$ cat src/rtl/stim_gen.sv
// Stimulus generator: four operand patterns issued one vector per clock, with a drain phase before done.
// Optional build macro STIM_HALT_ON_EVENT_EN makes a monitor mismatch pulse stop the run.
module stim_gen #(
  parameter int          WIDTH        = 32,
  parameter logic [31:0] SEED_A       = 32'hACE12468,
  parameter logic [31:0] SEED_B       = 32'h1357BDF0,
  parameter int          DRAIN_CYCLES = 8
) (
  input  logic             clk,
  input  logic             reset,
  input  logic             i_start,
  input  logic             i_stop,
  input  logic [1:0]       i_mode,
  input  logic [31:0]      i_count,
  input  logic             i_event,
  output logic [WIDTH-1:0] o_dut_ia,
  output logic [WIDTH-1:0] o_dut_ib,
  output logic             o_valid,
  output logic             o_busy,
  output logic             o_done,
  output logic [31:0]      o_vec_cnt
);

  typedef enum logic [1:0] {IDLE, RUN, DRAIN, DONE} state_t;

  state_t      state;
  state_t      next_state;
  logic        done_seen;
  logic [1:0]  mode_q;
  logic [31:0] count_q;
  logic [31:0] k;
  logic [31:0] vec_cnt;
  logic [31:0] drain_cnt;
  logic [31:0] lfsr_a;
  logic [31:0] lfsr_b;
  logic        halt;
  logic        start_ok;
  logic        stop_run;
  logic        issue;
  logic        drain_end;
  logic [31:0] idx;
  logic [1:0]  mode_sel;
  logic [31:0] vec_a;
  logic [31:0] vec_b;

  // Galois form of x^32+x^22+x^2+x+1, shifting toward bit 0
  function automatic logic [31:0] lfsr_step(input logic [31:0] s);
    return s[0] ? ((s >> 1) ^ 32'h80200003) : (s >> 1);
  endfunction

  function automatic logic [31:0] corner(input logic [2:0] sel);
    case (sel)
      3'd0:    return 32'h00000000;
      3'd1:    return 32'h00000001;
      3'd2:    return 32'h7FFFFFFF;
      3'd3:    return 32'h80000000;
      3'd4:    return 32'hFFFFFFFF;
      3'd5:    return 32'hFFFFFFFE;
      3'd6:    return 32'h55555555;
      default: return 32'hAAAAAAAA;
    endcase
  endfunction

`ifdef STIM_HALT_ON_EVENT_EN
  assign halt = i_event;
`else
  logic unused_event;
  assign unused_event = i_event;
  assign halt         = 1'b0;
`endif

  assign start_ok  = i_start && !i_stop && (state == IDLE || state == DONE);
  assign stop_run  = (state == RUN) &&
                     (i_stop || halt || (count_q != 32'd0 && vec_cnt == count_q));
  assign issue     = start_ok || (state == RUN && !stop_run);
  assign drain_end = (drain_cnt == 32'(DRAIN_CYCLES - 1));

  // The start edge issues vector 0 with the freshly sampled mode
  assign idx      = start_ok ? 32'd0 : k;
  assign mode_sel = start_ok ? i_mode : mode_q;

  always_comb begin
    vec_a = lfsr_a;
    vec_b = lfsr_b;
    case (mode_sel)
      2'd1: begin
        vec_a = corner(idx[5:3]);
        vec_b = corner(idx[2:0]);
      end
      2'd2: begin
        vec_a = idx;
        vec_b = ~idx;
      end
      2'd3: begin
        vec_a = 32'd1 << idx[4:0];
        vec_b = 32'd1 << (idx[4:0] + 5'd1);
      end
      default: begin
        vec_a = lfsr_a;
        vec_b = lfsr_b;
      end
    endcase
  end

  always_ff @(posedge clk or negedge reset) begin
    if (!reset) begin
      state     <= IDLE;
      done_seen <= 1'b0;
    end else begin
      state     <= next_state;
      done_seen <= (state == DONE);
    end
  end

  always_comb begin
    next_state = state;
    case (state)
      IDLE, DONE: if (start_ok) next_state = RUN;
      RUN:        if (stop_run) next_state = DRAIN;
      DRAIN:      if (drain_end) next_state = DONE;
      default:    next_state = IDLE;
    endcase
  end

  always_comb begin
    o_valid = (state == RUN);
    o_busy  = (state == RUN) || (state == DRAIN);
    o_done  = (state == DONE) && !done_seen;
  end

  always_ff @(posedge clk or negedge reset) begin
    if (!reset) begin
      o_dut_ia  <= '0;
      o_dut_ib  <= '0;
      lfsr_a    <= SEED_A;
      lfsr_b    <= SEED_B;
      k         <= 32'd0;
      vec_cnt   <= 32'd0;
      mode_q    <= 2'd0;
      count_q   <= 32'd0;
      drain_cnt <= 32'd0;
    end else begin
      if (start_ok) begin
        mode_q  <= i_mode;
        count_q <= i_count;
      end
      if (issue) begin
        o_dut_ia <= vec_a;
        o_dut_ib <= vec_b;
        k        <= idx + 32'd1;
        if (start_ok)
          vec_cnt <= 32'd1;
        else if (vec_cnt != 32'hFFFFFFFF)
          vec_cnt <= vec_cnt + 32'd1;
        if (mode_sel == 2'd0) begin
          lfsr_a <= lfsr_step(lfsr_a);
          lfsr_b <= lfsr_step(lfsr_b);
        end
      end
      if (stop_run)
        drain_cnt <= 32'd0;
      else if (state == DRAIN)
        drain_cnt <= drain_cnt + 32'd1;
    end
  end

  assign o_vec_cnt = vec_cnt;

endmodule

$ cat config.mk
export PLATFORM = asap7
export DESIGN_NAME = stim_gen
export DESIGN_NICKNAME = d
export VERILOG_FILES = /design/src/rtl/stim_gen.sv
export SDC_FILE = /design/constraint.sdc
export NUM_CORES = 1
export LEC_CHECK = 0
export BUFFER_PORTS_ARGS = -buffer_cell BUFx4_ASAP7_75t_R
export CAP_MARGIN = 5
export CORE_ASPECT_RATIO = 0.9
export CORE_MARGIN = 0.5
export CORE_UTILIZATION = 50
export CORNER = BC
export DETAILED_ROUTE_END_ITERATION = 12
export GPL_TIMING_DRIVEN = 0
export PLACE_DENSITY = 0.7
export SKIP_LAST_GASP = 1
export SLEW_MARGIN = 10
export SYNTH_ARGS = -nofsm -noshare
export SYNTH_HDL_FRONTEND = slang
export SYNTH_SLANG_ARGS = --single-unit
$ cat constraint.sdc
# times in ps, capacitances in fF
create_clock -name clk -period 865 [get_ports clk]
set_clock_uncertainty 20 [all_clocks]
set_input_delay 43.25 -clock clk [delete_from_list [all_inputs] [get_ports clk]]
set_output_delay 43.25 -clock clk [all_outputs]
set_load 2 [all_outputs]
==> results by group, run 1 <==
Final layout
  • Non-filler instance count after layout: 2193
  • Share of layout cells above drive strength 1: 31.7%
  • Commonest non-fill, non-tap cells in the layout: 261 x DFFASRHQNx1, 261 x TIEHIx1, 199 x INVx1, 185 x BUFx2, 134 x BUFx4
  • Layout overhead on the synthesized area: 20.2%
  • ANT cells: 0
  • Design area: 261 um2
  • Final core area utilization: 60.4%
  • NumNets Final: 2078

Drt
  • Via count: 17400
  • Post-detailed-route wirelength per cell: 2.66 um
  • Uppermost metal layer occupied by signal nets: M6
  • Detail Route M4 WL: 760 um
  • Detail Route Antenna Nets: 0
  • Detail-routed via count per cell: 7.95
  • Routed length on M2: 1.97 mm
  • M3 Routed Length: 2.94 mm
  • Number of DRC violations after detailed routing: 0
  • Detailed-routing iteration count for the pre-antenna-repair pass: 4
  • Initial DRC count: 583
  • WL final: 5.83 mm

Die
  • Initial core utilization: 50.3%
  • Die area: 476 um2
  • Horizontal die dimension: 22.9 um
  • Chip Height: 20.8 um
  • I/O pin total: 138
  • Cell row count: 73
  • Core region area: 431 um2

Global routing
  • GRT Resource Usage Total: 14.4%
  • Number of global-route vias before repair: 15300
  • Overflow left after global routing: 0
  • Largest net degree at the start of global routing: 85
  • Global-route wire length before repair: 8.66 mm

Hold path
  • Path type of the worst min-delay path: primary input to async pin

Clocking
  • Bufs on Longest Clock Path: 3
  • Cell at the root of the clock tree: BUFx8
  • Clock-pin slew on the worst setup and hold paths: 15 ps
  • H-Tree Level Count: 1
  • Clock sink count: 261
  • CTS Buf Count: 15
  • CTS tree: done
  • Later-pin clock latency in the skew report: 68 ps

Placed design
  • Post-detailed-placement half-perimeter wirelength: 4.26 mm
  • Global placer's final weighted congestion: 0.667
  • Placed cell areas: 247 um2
  • Pre-CTS worst setup slack: 529 ps
  • # placed instances: 2066
  • IO buf count: 135

Logic synthesis
  • Share of async-settable or async-resettable flops after synthesis: 100%
  • Post-synthesis instance area: 217 um2
  • Yosys warns: 1
  • Top_reg_cell synth: DFFASRHQNx1
  • Post-synthesis cell count: 1522
  • Average size of a mapped cell: 0.142 um2
  • Share of synthesized area occupied by flip-flops and latches: 45.6%
  • Number of flip-flops and latches in the synthesized netlist: 261
  • Count of different cell masters after synthesis: 37

Timing
  • Rel. slew slack: 43.8%
  • Post-layout min period: 346 ps
  • Total negative slack for setup checks: 0 ps
  • Final setup violating endpoints: 0
  • Max-slew violation count: 0
  • Worst setup slack after layout: 519 ps
  • Setup repair after global routing missed its margin: false
  • Final Cycle Share: 40.0%
  • Fin. Hold Viols: 0
  • Maximum clock frequency: 2890 MHz
  • Worst Max-Slew Pin Slew: 180 ps

Setup path
  • Data required, critical path: 893 ps
  • CP Launch Type: register
  • Worst r2r src: state[1]
  • Startpoint-to-endpoint class of the critical path: register to register
  • Crit path capture type: register
  • Arrival time at the worst endpoint: 373 ps
  • Launch point of the critical path: state[1]
  • Maximum fanout encountered on the critical timing path: 10

Power and ir drop
  • Leakage power: 155 nW
  • VDD IR max: 0.00314 V
  • Power Dens Cells: 2910 nW/um2

Run
  • Maximum Capacitance Violations: 0

Outcome
  • Result of the run: finished, final reports clean
## logic make-up (layout without fill, tap and decap cells)
group                  after synthesis  after routing  share of synthesized area (%)
AO/OA/AOI/OAI                      398            398                           20.7
XOR/XNOR                            65             65                           4.82
buffers and inverters              292            557                           7.22
flip-flops                         261            261                           45.6
other                                1            261                         0.0202
AND/OR/NAND/NOR                    505            505                           21.6
## metal layers
layer / global-route usage [%] / vias to the layer above
M6: 0 / 0
M2: 34.5 / 9662
M5: 2.44 / 4
M3: 30.2 / 1534
M1: - / 6049
M7: 0 / -
M4: 3.34 / 177
## where the power goes
group	switching (W)	internal [W]	total, W
sequential	0.00000851	0.000342	0.000350
combinational	0.0000392	0.0000319	0.0000712
clock	0.000168	0.000169	0.000337
## final cells by class
| class | instances | area (um2) |
|---|---|---|
| Buffer | 91 | 6.84 |
| Clock buffer | 18 | 5.02 |
| Clock inverter | 7 | 0.889 |
| Fill cell | 2237 | 170 |
| Inverter | 201 | 8.82 |
| Multi-Input combinational cell | 968 | 102 |
| Sequential cell | 261 | 98.9 |
| Tap cell | 146 | 4.26 |
| Tie cell | 261 | 11.4 |
| Timing Repair Buffer | 240 | 22.2 |
## what timing repair did
| action | 4_1_cts | 5_1_grt |
|---|---|---|
| setup endpoints to repair | 0 | 0 |
| hold buffers | 102 | 0 |
| hold endpoints to repair | 119 | 0 |
| setup buffers | 0 | 0 |
| resized for setup | 0 | 0 |
## cells in the mapped netlist, types with 5 or more instances
master	number	area share, %
DFFASRHQNx1	261	46
INVx1	199	4.0
AO21x1	114	4.6
OA21x2	94	4.4
NAND2x1	88	3.6
BUFx2	83	2.8
NOR2x1	78	3.1
AND2x2	63	2.5
AND3x1	59	2.4
OR3x1	55	2.2
AO221x1	45	3.0
OR4x1	45	2.1
OR2x2	38	1.5
AOI21x1	37	2.0
AND4x1	35	1.6
XNOR2x2	33	2.4
XOR2x2	30	2.2
AO32x1	29	1.6
OR5x1	26	1.4
OAI21x1	25	1.3
OA211x2	21	1.1
AND5x1	15	0.81
OAI22x1	12	0.81
AOI211x1	6	0.48
BUFx3	6	0.24
AO31x2	5	0.54
OA31x2	5	0.50
## state kept, by name (all words and copies together), names as in the netlist
name and cells:
lfsr_a 32, o_dut_ib 32, k 32, o_vec_cnt 32, lfsr_b 32, count_q 32, drain_cnt 32, state 2
mode_q 2, done_seen 1, o_dut_ia 32
## critical path, stage by stage, from the launching register on
cell and delay, ps:
DFFASRHQNx1 42, BUFx4f 20, XNOR2x1 26, INVx2 15, OR3x1 27, BUFx3 22, BUFx3 23, AO32x1 25
BUFx2 19, BUFx3 23, BUFx2 39, OAI22x1 15
## metrics by stage
stage | hold slack (ps) | total power [W]
2_1_floorplan | -2.54 | 0.000395
3_5_place_dp | 18.4 | 0.000422
4_1_cts | 3.19 | 0.000760
5_1_grt | 1.70 | 0.000776
3_3_place_gp | 18.2 | 0.000422
6_report | 2.42 | 0.000758
## final timing paths
path,endpoint,slack (ps),depth (start not counted)
setup reg to reg,o_dut_ib[26],519,11
setup / recovery,o_dut_ib[26],519,11
max in group asynchronous,lfsr_b[28],677,6
hold / removal,count_q[18],2,5
min in group clk,state[1],7,5
hold reg to reg,o_dut_ia[15],18,1
Note: power is estimated with default switching activity, not from simulation.
==> run 2, diff against run 1 <==
==> constraint.sdc (replaced) <==
# times in ps, capacitances in fF
create_clock -name clk -period 335 [get_ports clk]
set_clock_uncertainty 20 [all_clocks]
set_input_delay 16.75 -clock clk [delete_from_list [all_inputs] [get_ports clk]]
set_output_delay 16.75 -clock clk [all_outputs]
set_load 2 [all_outputs]
==> run 2 against run 1 <==
  * Core utilization grew 1.7 points
  * Count of clock-buffer cells in the layout is the same
  * Sequential share of layout area shrank 1.0 points
  * Die area is the same
  * Worst setup slack lost 520 ps
  * First-iteration DRC count shrank 6.9%
  * Wire length grew 3.7%
  * The flow now finishes with violations (negative hold slack)
==> results by group, run 2 (synthesis results as in run 1) <==
Clocking
  • CTS Buf Count: 15 (unchanged)
  • Bufs on Longest Clock Path: 3 (unchanged)
  • Later-pin clock latency in the skew report: 68 ps (about the same)
  • H-Tree Level Count: 1 (unchanged)
  • CTS tree: done
  • Cell at the root of the clock tree: BUFx8
  • Clock sink count: 261 (unchanged)
  • Clock-pin slew on the worst setup and hold paths: 21 ps (+7 ps)

Drt
  • Initial DRC count: 543 (-6.9%)
  • Detail Route Antenna Nets: 0 (unchanged)
  • Detailed-routing iteration count for the pre-antenna-repair pass: 4 (unchanged)
  • WL final: 6.05 mm (+3.7%)
  • Number of DRC violations after detailed routing: 0 (unchanged)
  • Via count: 18000 (+3.5%)
  • Detail-routed via count per cell: 7.90 (-0.59%)
  • Post-detailed-route wirelength per cell: 2.65 um (-0.37%)

Global routing
  • Largest net degree at the start of global routing: 85 (unchanged)
  • Global-route wire length before repair: 8.93 mm (+3.1%)
  • GRT Resource Usage Total: 14.8% (+0.43 points)
  • Overflow left after global routing: 0 (unchanged)
  • Number of global-route vias before repair: 15700 (+3.0%)

Setup path
  • Maximum fanout encountered on the critical timing path: 10 (unchanged)
  • Number of buffer and inverter stages on the critical path: 2 (-5)
  • CP delay by family, top: simple AND/OR/NAND/NOR gates
  • Startpoint-to-endpoint class of the critical path: register to register
  • Arrival time at the worst endpoint: 361 ps (-12 ps)
  • Data required, critical path: 363 ps (-529 ps)
  • Slowest-stage cell, CP: DFFASRHQNx1
  • Crit-path max cell delay: 57 ps (+15 ps)
  • Crit path capture type: register
  • CP Launch Type: register
  • Cell-by-cell trace of the critical path: XOR2x2, OR4x1, OR4x1, OA21x2, OR3x1, BUFx2, BUFx2, OA211x2, OAI22x1

Final layout
  • Layout overhead on the synthesized area: 23.5%
  • Commonest non-fill, non-tap cells in the layout: 261 x DFFASRHQNx1, 261 x TIEHIx1, 249 x BUFx2, 199 x INVx1, 134 x BUFx4
  • Share of layout cells above drive strength 1: 34.6% (+2.9 points)
  • Design area: 268 um2 (+2.7%)
  • NumNets Final: 2168 (+4.3%)
  • ANT cells: 0 (unchanged)

Hold path
  • Path type of the worst min-delay path: primary input to register

Power and ir drop
  • Overall power: 0.00199 W (+160%)
  • Power Dens Cells: 7430 nW/um2 (+160%)
  • Switching power total: 0.000570 W (+160%)
  • Power share of the clock group: 44.0% (-0.4 points)
  • Internal power: 0.00142 W (+160%)
  • Seq pwr share: 45.4% (-0.8 points)
  • Switching share of power: 28.6% (+0.19 points)
  • VDD IR max: 0.00810 V (+160%)
  • Comb pwr share: 10.6% (+1.2 points)
  • Leakage power: 159 nW (+3.1%)

Timing
  • Rel. slew slack: 27.7% (-16 points)
  • Fin. Hold Viols: 1 (+1)
  • Worst hold slack across all endpoints: -0.352 ps (-2.77 ps)
  • Worst Max-Slew Pin Slew: 231 ps (+51.5 ps)
  • Final Cycle Share: 99.4% (+59 points)
  • Post-layout min period: 333 ps (-12.7 ps)
  • Total negative slack for setup checks: 0 ps (unchanged)
  • Setup repair after global routing missed its margin: true
  • Maximum clock frequency: 3000 MHz (+3.8%)
  • Final setup violating endpoints: 0 (unchanged)
  • Max-slew violation count: 0 (unchanged)

Die
  • Die area: 476 um2 (unchanged)
  • Core region area: 431 um2 (unchanged)
  • Horizontal die dimension: 22.9 um (unchanged)
  • Chip Height: 20.8 um (unchanged)
  • Initial core utilization: 50.3% (unchanged)
  • Cell row count: 73 (unchanged)
  • I/O pin total: 138 (unchanged)

Outcome
  • Failing checks: negative hold slack
  • Result of the run: finished with violations

Run
  • Maximum Capacitance Violations: 0 (unchanged)

Placed design
  • Global placer's final weighted congestion: 0.667 (unchanged)
  • IO buf count: 135 (unchanged)
  • Placed cell areas: 247 um2 (unchanged)
  • Post-detailed-placement half-perimeter wirelength: 4.26 mm (unchanged)
## run 2: cell type report
type	count	area, um2
Multi-Input combinational cell	969	102
Clock buffer	18	5.02
Clock inverter	7	0.889
Tie cell	261	11.4
Inverter	201	8.82
Tap cell	146	4.26
Sequential cell	261	98.9
Timing Repair Buffer	329	29.0
Buffer	91	7.07
Fill cell	2183	163
## run 2: what timing repair did
action | in CTS | in global routing
gates resized for setup | 3 | 11
setup endpoints to repair | 27 | 76
endpoints found under the hold margin | 224 | 0
gates cloned | 0 | 1
hold buffers | 174 | 0
setup buffers | 0 | 17
pin swaps | 1 | 6
## run 2: power groups by stage
stage          clock, W  combinational, W  sequential (W)
2_1_floorplan         0         0.0000976        0.000921
3_3_place_gp          0          0.000157        0.000931
3_5_place_dp          0          0.000163        0.000925
4_1_cts        0.000875          0.000205        0.000905
5_1_grt        0.000907          0.000220        0.000904
6_report       0.000875          0.000211        0.000904
## run 2: worst paths after layout
kind / startpoint / end / slack [ps] / cells after the start
worst min register to register: o_dut_ia[15] / o_dut_ia[15] / 18 / 1
min in group asynchronous: reset / count_q[21] / 7 / 5
max in group asynchronous: reset / lfsr_b[28] / 80 / 7
worst max-delay path: o_vec_cnt[10] / o_dut_ib[4] / 2 / 9
worst min-delay path: i_start / o_dut_ib[0] / -0.4 / 6
worst max register to register: o_vec_cnt[10] / o_dut_ib[4] / 2 / 9
## run 2: per-stage QoR
step | instances | hold slack, ps | utilization, % | setup WS [ps]
3_3_place_gp | 2063 | 17.0 | 57.1 | -0.585
2_1_floorplan | 1782 | -29.0 | - | 19.4
4_1_cts | 2265 | 0.431 | 61.7 | 1.18
5_1_grt | 2283 | 2.12 | 62.1 | -1.33
3_5_place_dp | 2066 | -0.115 | 57.4 | -1.37
6_report | 2283 | -0.352 | 62.1 | 1.99
## run 2: tightest hold or removal path: stages
cell,delay (ps)
BUFx2,10
BUFx2,16
AO31x2,18
AO21x1,11
AO32x1,20
AOI21x1,8
## run 2: metal layers
layer  up-vias  routed length (um)  track usage, %  share of wire (%)
M1        6230                   -               -                  -
M2       10000                1970            35.1                 33
M3        1615                3080            31.5                 51
M4         167                 823            3.43                 14
M5          10                 164            2.51                2.7
M6           0                   7               0               0.12
M7           -                   0               0                  0
==> run 3, diff against run 2 <==
--- a/config.mk
+++ b/config.mk
@@ -9,11 +9,10 @@
 export CAP_MARGIN = 5
 export CORE_ASPECT_RATIO = 0.9
 export CORE_MARGIN = 0.5
-export CORE_UTILIZATION = 50
+export CORE_UTILIZATION = 30
 export CORNER = BC
 export DETAILED_ROUTE_END_ITERATION = 12
 export GPL_TIMING_DRIVEN = 0
-export PLACE_DENSITY = 0.7
 export SKIP_LAST_GASP = 1
 export SLEW_MARGIN = 10
 export SYNTH_ARGS = -nofsm -noshare
==> run 3 against run 2 <==
  * The run now ends clean
  * Register-to-register slack about the same
  * Final area increased by 1.4%
  * Count of clock-buffer cells in the layout increased by 2
  * Clock power increased by 8.9%
  * Sequential share of layout area decreased by 0.52 points
  * Fmax decreased by 0.37%
  * Worst setup slack got worse by 1.2 ps
  * Sequential power about the same
  * Critical endpoint is now o_vec_cnt[25]
  * Largest power group is now clock
  * Highest routed layer unchanged
==> results by group, run 3 (synthesis results as in run 1) <==
Outcome
  • Result of the run: finished, final reports clean

Clocking
  • CTS Buf Count: 16 (+1)
  • Cell at the root of the clock tree: BUFx8
  • H-Tree Level Count: 1 (unchanged)
  • Clock sink count: 261 (unchanged)
  • Bufs on Longest Clock Path: 3 (unchanged)
  • Later-pin clock latency in the skew report: 70 ps (+3 ps)
  • Clock-pin slew on the worst setup and hold paths: 18 ps (-4 ps)
  • CTS tree: done

Drt
  • Detail Route Antenna Nets: 0 (unchanged)
  • Post-detailed-route wirelength per cell: 2.72 um (+2.8%)
  • Initial DRC count: 500 (-7.9%)
  • Detailed-routing iteration count for the pre-antenna-repair pass: 4 (unchanged)
  • Via count: 18100 (+0.44%)
  • Number of DRC violations after detailed routing: 0 (unchanged)
  • Detail-routed via count per cell: 7.61 (-3.7%)
  • WL final: 6.49 mm (+7.3%)

Setup path
  • Startpoint-to-endpoint class of the critical path: register to register
  • Maximum fanout encountered on the critical timing path: 10 (unchanged)
  • CP Launch Type: register
  • Data required, critical path: 378 ps (+15 ps)
  • Slowest-stage cell, CP: DFFASRHQNx1
  • Worst r2r src: o_vec_cnt[0]
  • Crit-path max cell delay: 54 ps (-4 ps)
  • Depth of the worst register-to-register path: 9 (unchanged)
  • Endpoint of the lowest-slack register-to-register path: o_vec_cnt[25]
  • Crit path capture type: register
  • Cell occurring most often along the worst timing path: OR5x1
  • Cell-by-cell trace of the critical path: BUFx3, OR4x1, OR5x1, BUFx6f, OR4x1, OR5x1, OR5x1, AND3x1, AO221x1
  • Setup slack on the worst flop-to-flop path: 0.8 ps (about the same)
  • Arrival time at the worst endpoint: 377 ps (+16 ps)

Placed design
  • Pre-CTS worst setup slack: -3.46 ps (-2.09 ps)
  • Post-detailed-placement half-perimeter wirelength: 4.69 mm (+10%)
  • Placed cell areas: 250 um2 (+1.1%)
  • Global placer's final weighted congestion: 0.626 (-6.2%)
  • IO buf count: 135 (unchanged)
  • # placed instances: 2156 (+4.4%)

Final layout
  • NumNets Final: 2174 (+0.28%)
  • Layout fillers: 3314 (+52%)
  • Commonest non-fill, non-tap cells in the layout: 261 x DFFASRHQNx1, 261 x TIEHIx1, 247 x BUFx2, 199 x INVx1, 134 x BUFx4
  • Non-filler instance count after layout: 2381 (+4.3%)
  • Layout overhead on the synthesized area: 25.2%
  • ANT cells: 0 (unchanged)
  • Design area: 271 um2 (+1.4%)
  • Share of layout cells above drive strength 1: 34.9% (+0.34 points)
  • Final core area utilization: 37.8% (-24 points)

Power and ir drop
  • Internal power: 0.00148 W (+4.0%)
  • Power Dens Cells: 7620 nW/um2 (+2.5%)
  • Seq pwr share: 43.7% (-1.7 points)
  • Switching share of power: 28.6% (about the same)
  • Leakage power: 161 nW (+1.2%)
  • Switching power total: 0.000592 W (+3.9%)
  • VDD IR max: 0.00370 V (-54%)
  • Comb pwr share: 10.2% (-0.4 points)
  • Power share of the clock group: 46.0% (+2.0 points)

Global routing
  • GRT Resource Usage Total: 9.81% (-5.0 points)
  • Number of global-route vias before repair: 15700 (-0.28%)
  • Overflow left after global routing: 0 (unchanged)
  • Global-route wire length before repair: 9.43 mm (+5.6%)
  • Largest net degree at the start of global routing: 93 (+9.4%)

Die
  • Core region area: 718 um2 (+67%)
  • Horizontal die dimension: 29.3 um (+28%)
  • Chip Height: 26.5 um (+28%)
  • I/O pin total: 138 (unchanged)
  • Cell row count: 94 (+29%)
  • Initial core utilization: 30.2% (-20 points)
  • Die area: 777 um2 (+63%)

Run
  • Maximum Capacitance Violations: 0 (unchanged)

Hold path
  • Critical hold path startpoint: i_count[3]
  • Sink of the worst hold path: count_q[3]
  • Cell depth of the worst min-delay path: 7 (+1)
  • Path type of the worst min-delay path: primary input to register

Timing
  • Worst setup slack after layout: 0.766 ps (-1.23 ps)
  • Max-slew violation count: 0 (unchanged)
  • Final Cycle Share: 99.8% (+0.37 points)
  • Post-layout min period: 334 ps (+1.23 ps)
  • Total negative slack for setup checks: 0 ps (unchanged)
  • Worst Max-Slew Pin Slew: 237 ps (+5.40 ps)
  • Setup repair after global routing missed its margin: true
  • Fin. Hold Viols: 0 (-1)
  • Maximum clock frequency: 2990 MHz (-0.37%)
  • Rel. slew slack: 26.0% (-1.7 points)
  • Final setup violating endpoints: 0 (unchanged)
[run 3: cell count changes in the layout (fill, tap and decap cells not counted), moves of 2 or more]
cell	change
BUFx3	+6
INVx3	+2
BUFx16f	+2
BUFx2	-2
INVx5	-2
[run 3: worst max-delay path by stage]
stage	cells after the start	from	end	slack (ps)
final	9	o_vec_cnt[0]	o_vec_cnt[25]	0.8
after floorplan	8	o_vec_cnt[0]	o_vec_cnt[25]	19
after global routing	9	o_vec_cnt[0]	o_vec_cnt[25]	-5
after detailed placement	11	state[1]	o_dut_ia[8]	-3
after CTS	8	o_vec_cnt[0]	o_dut_ib[19]	0.2
after global placement	9	o_vec_cnt[13]	o_dut_ia[21]	-2
[run 3: timing repair]
action / in CTS / in global routing
pin swaps: 2 / 3
hold buffers: 178 / 1
setup buffers: 3 / 15
gates resized for setup: 6 / 19
endpoints found under the setup margin: 55 / 82
hold endpoints to repair: 233 / 2
[run 3: routing by layer]
metal  vias up  share of wire (%)  global-route usage, %  wire, um
M7           -                  0                      0         0
M6           0              0.015                      0         1
M5           4                2.6                   1.68       171
M4         171                 13                   3.06       856
M3        1507                 47                   18.9      3030
M2       10200                 37                   24.4      2430
M1        6243                  -                      -         -
[run 3: cell type report]
type,count,area (um2),area share [%]
clock inverter,8,0.787,0.290
clock buffer,20,5.66,2.08
tap,236,6.88,2.53
multi-input combinational,968,102,37.6
inverter,201,8.82,3.25
tie,261,11.4,4.20
buffer,91,7.38,2.72
sequential,261,98.9,36.4
timing repair buffer,335,29.4,10.8
[run 3: stage by stage]
stage | total power (W) | hold slack, ps
final | 0.00207 | 4.36
after global routing | 0.00212 | 1.64
after CTS | 0.00207 | 1.25
after detailed placement | 0.00109 | 8.45
after global placement | 0.00109 | 17.1
after floorplan | 0.00102 | -29.0
[run 3: critical path: cells and delay by family (launching register included)]
kind            cells  cell delay (ps)
flops               1               54
compound gates      1               21
buf+inv             2               39
simple gates        6              193
[run 3: power by group through the flow]
stage	clock, W	sequential [W]	combinational [W]
finish	0.000953	0.000905	0.000212
global route	0.000995	0.000905	0.000222
CTS	0.000958	0.000905	0.000208
detailed placement	0	0.000925	0.000165
global placement	0	0.000933	0.000159
floorplan	0	0.000921	0.0000976
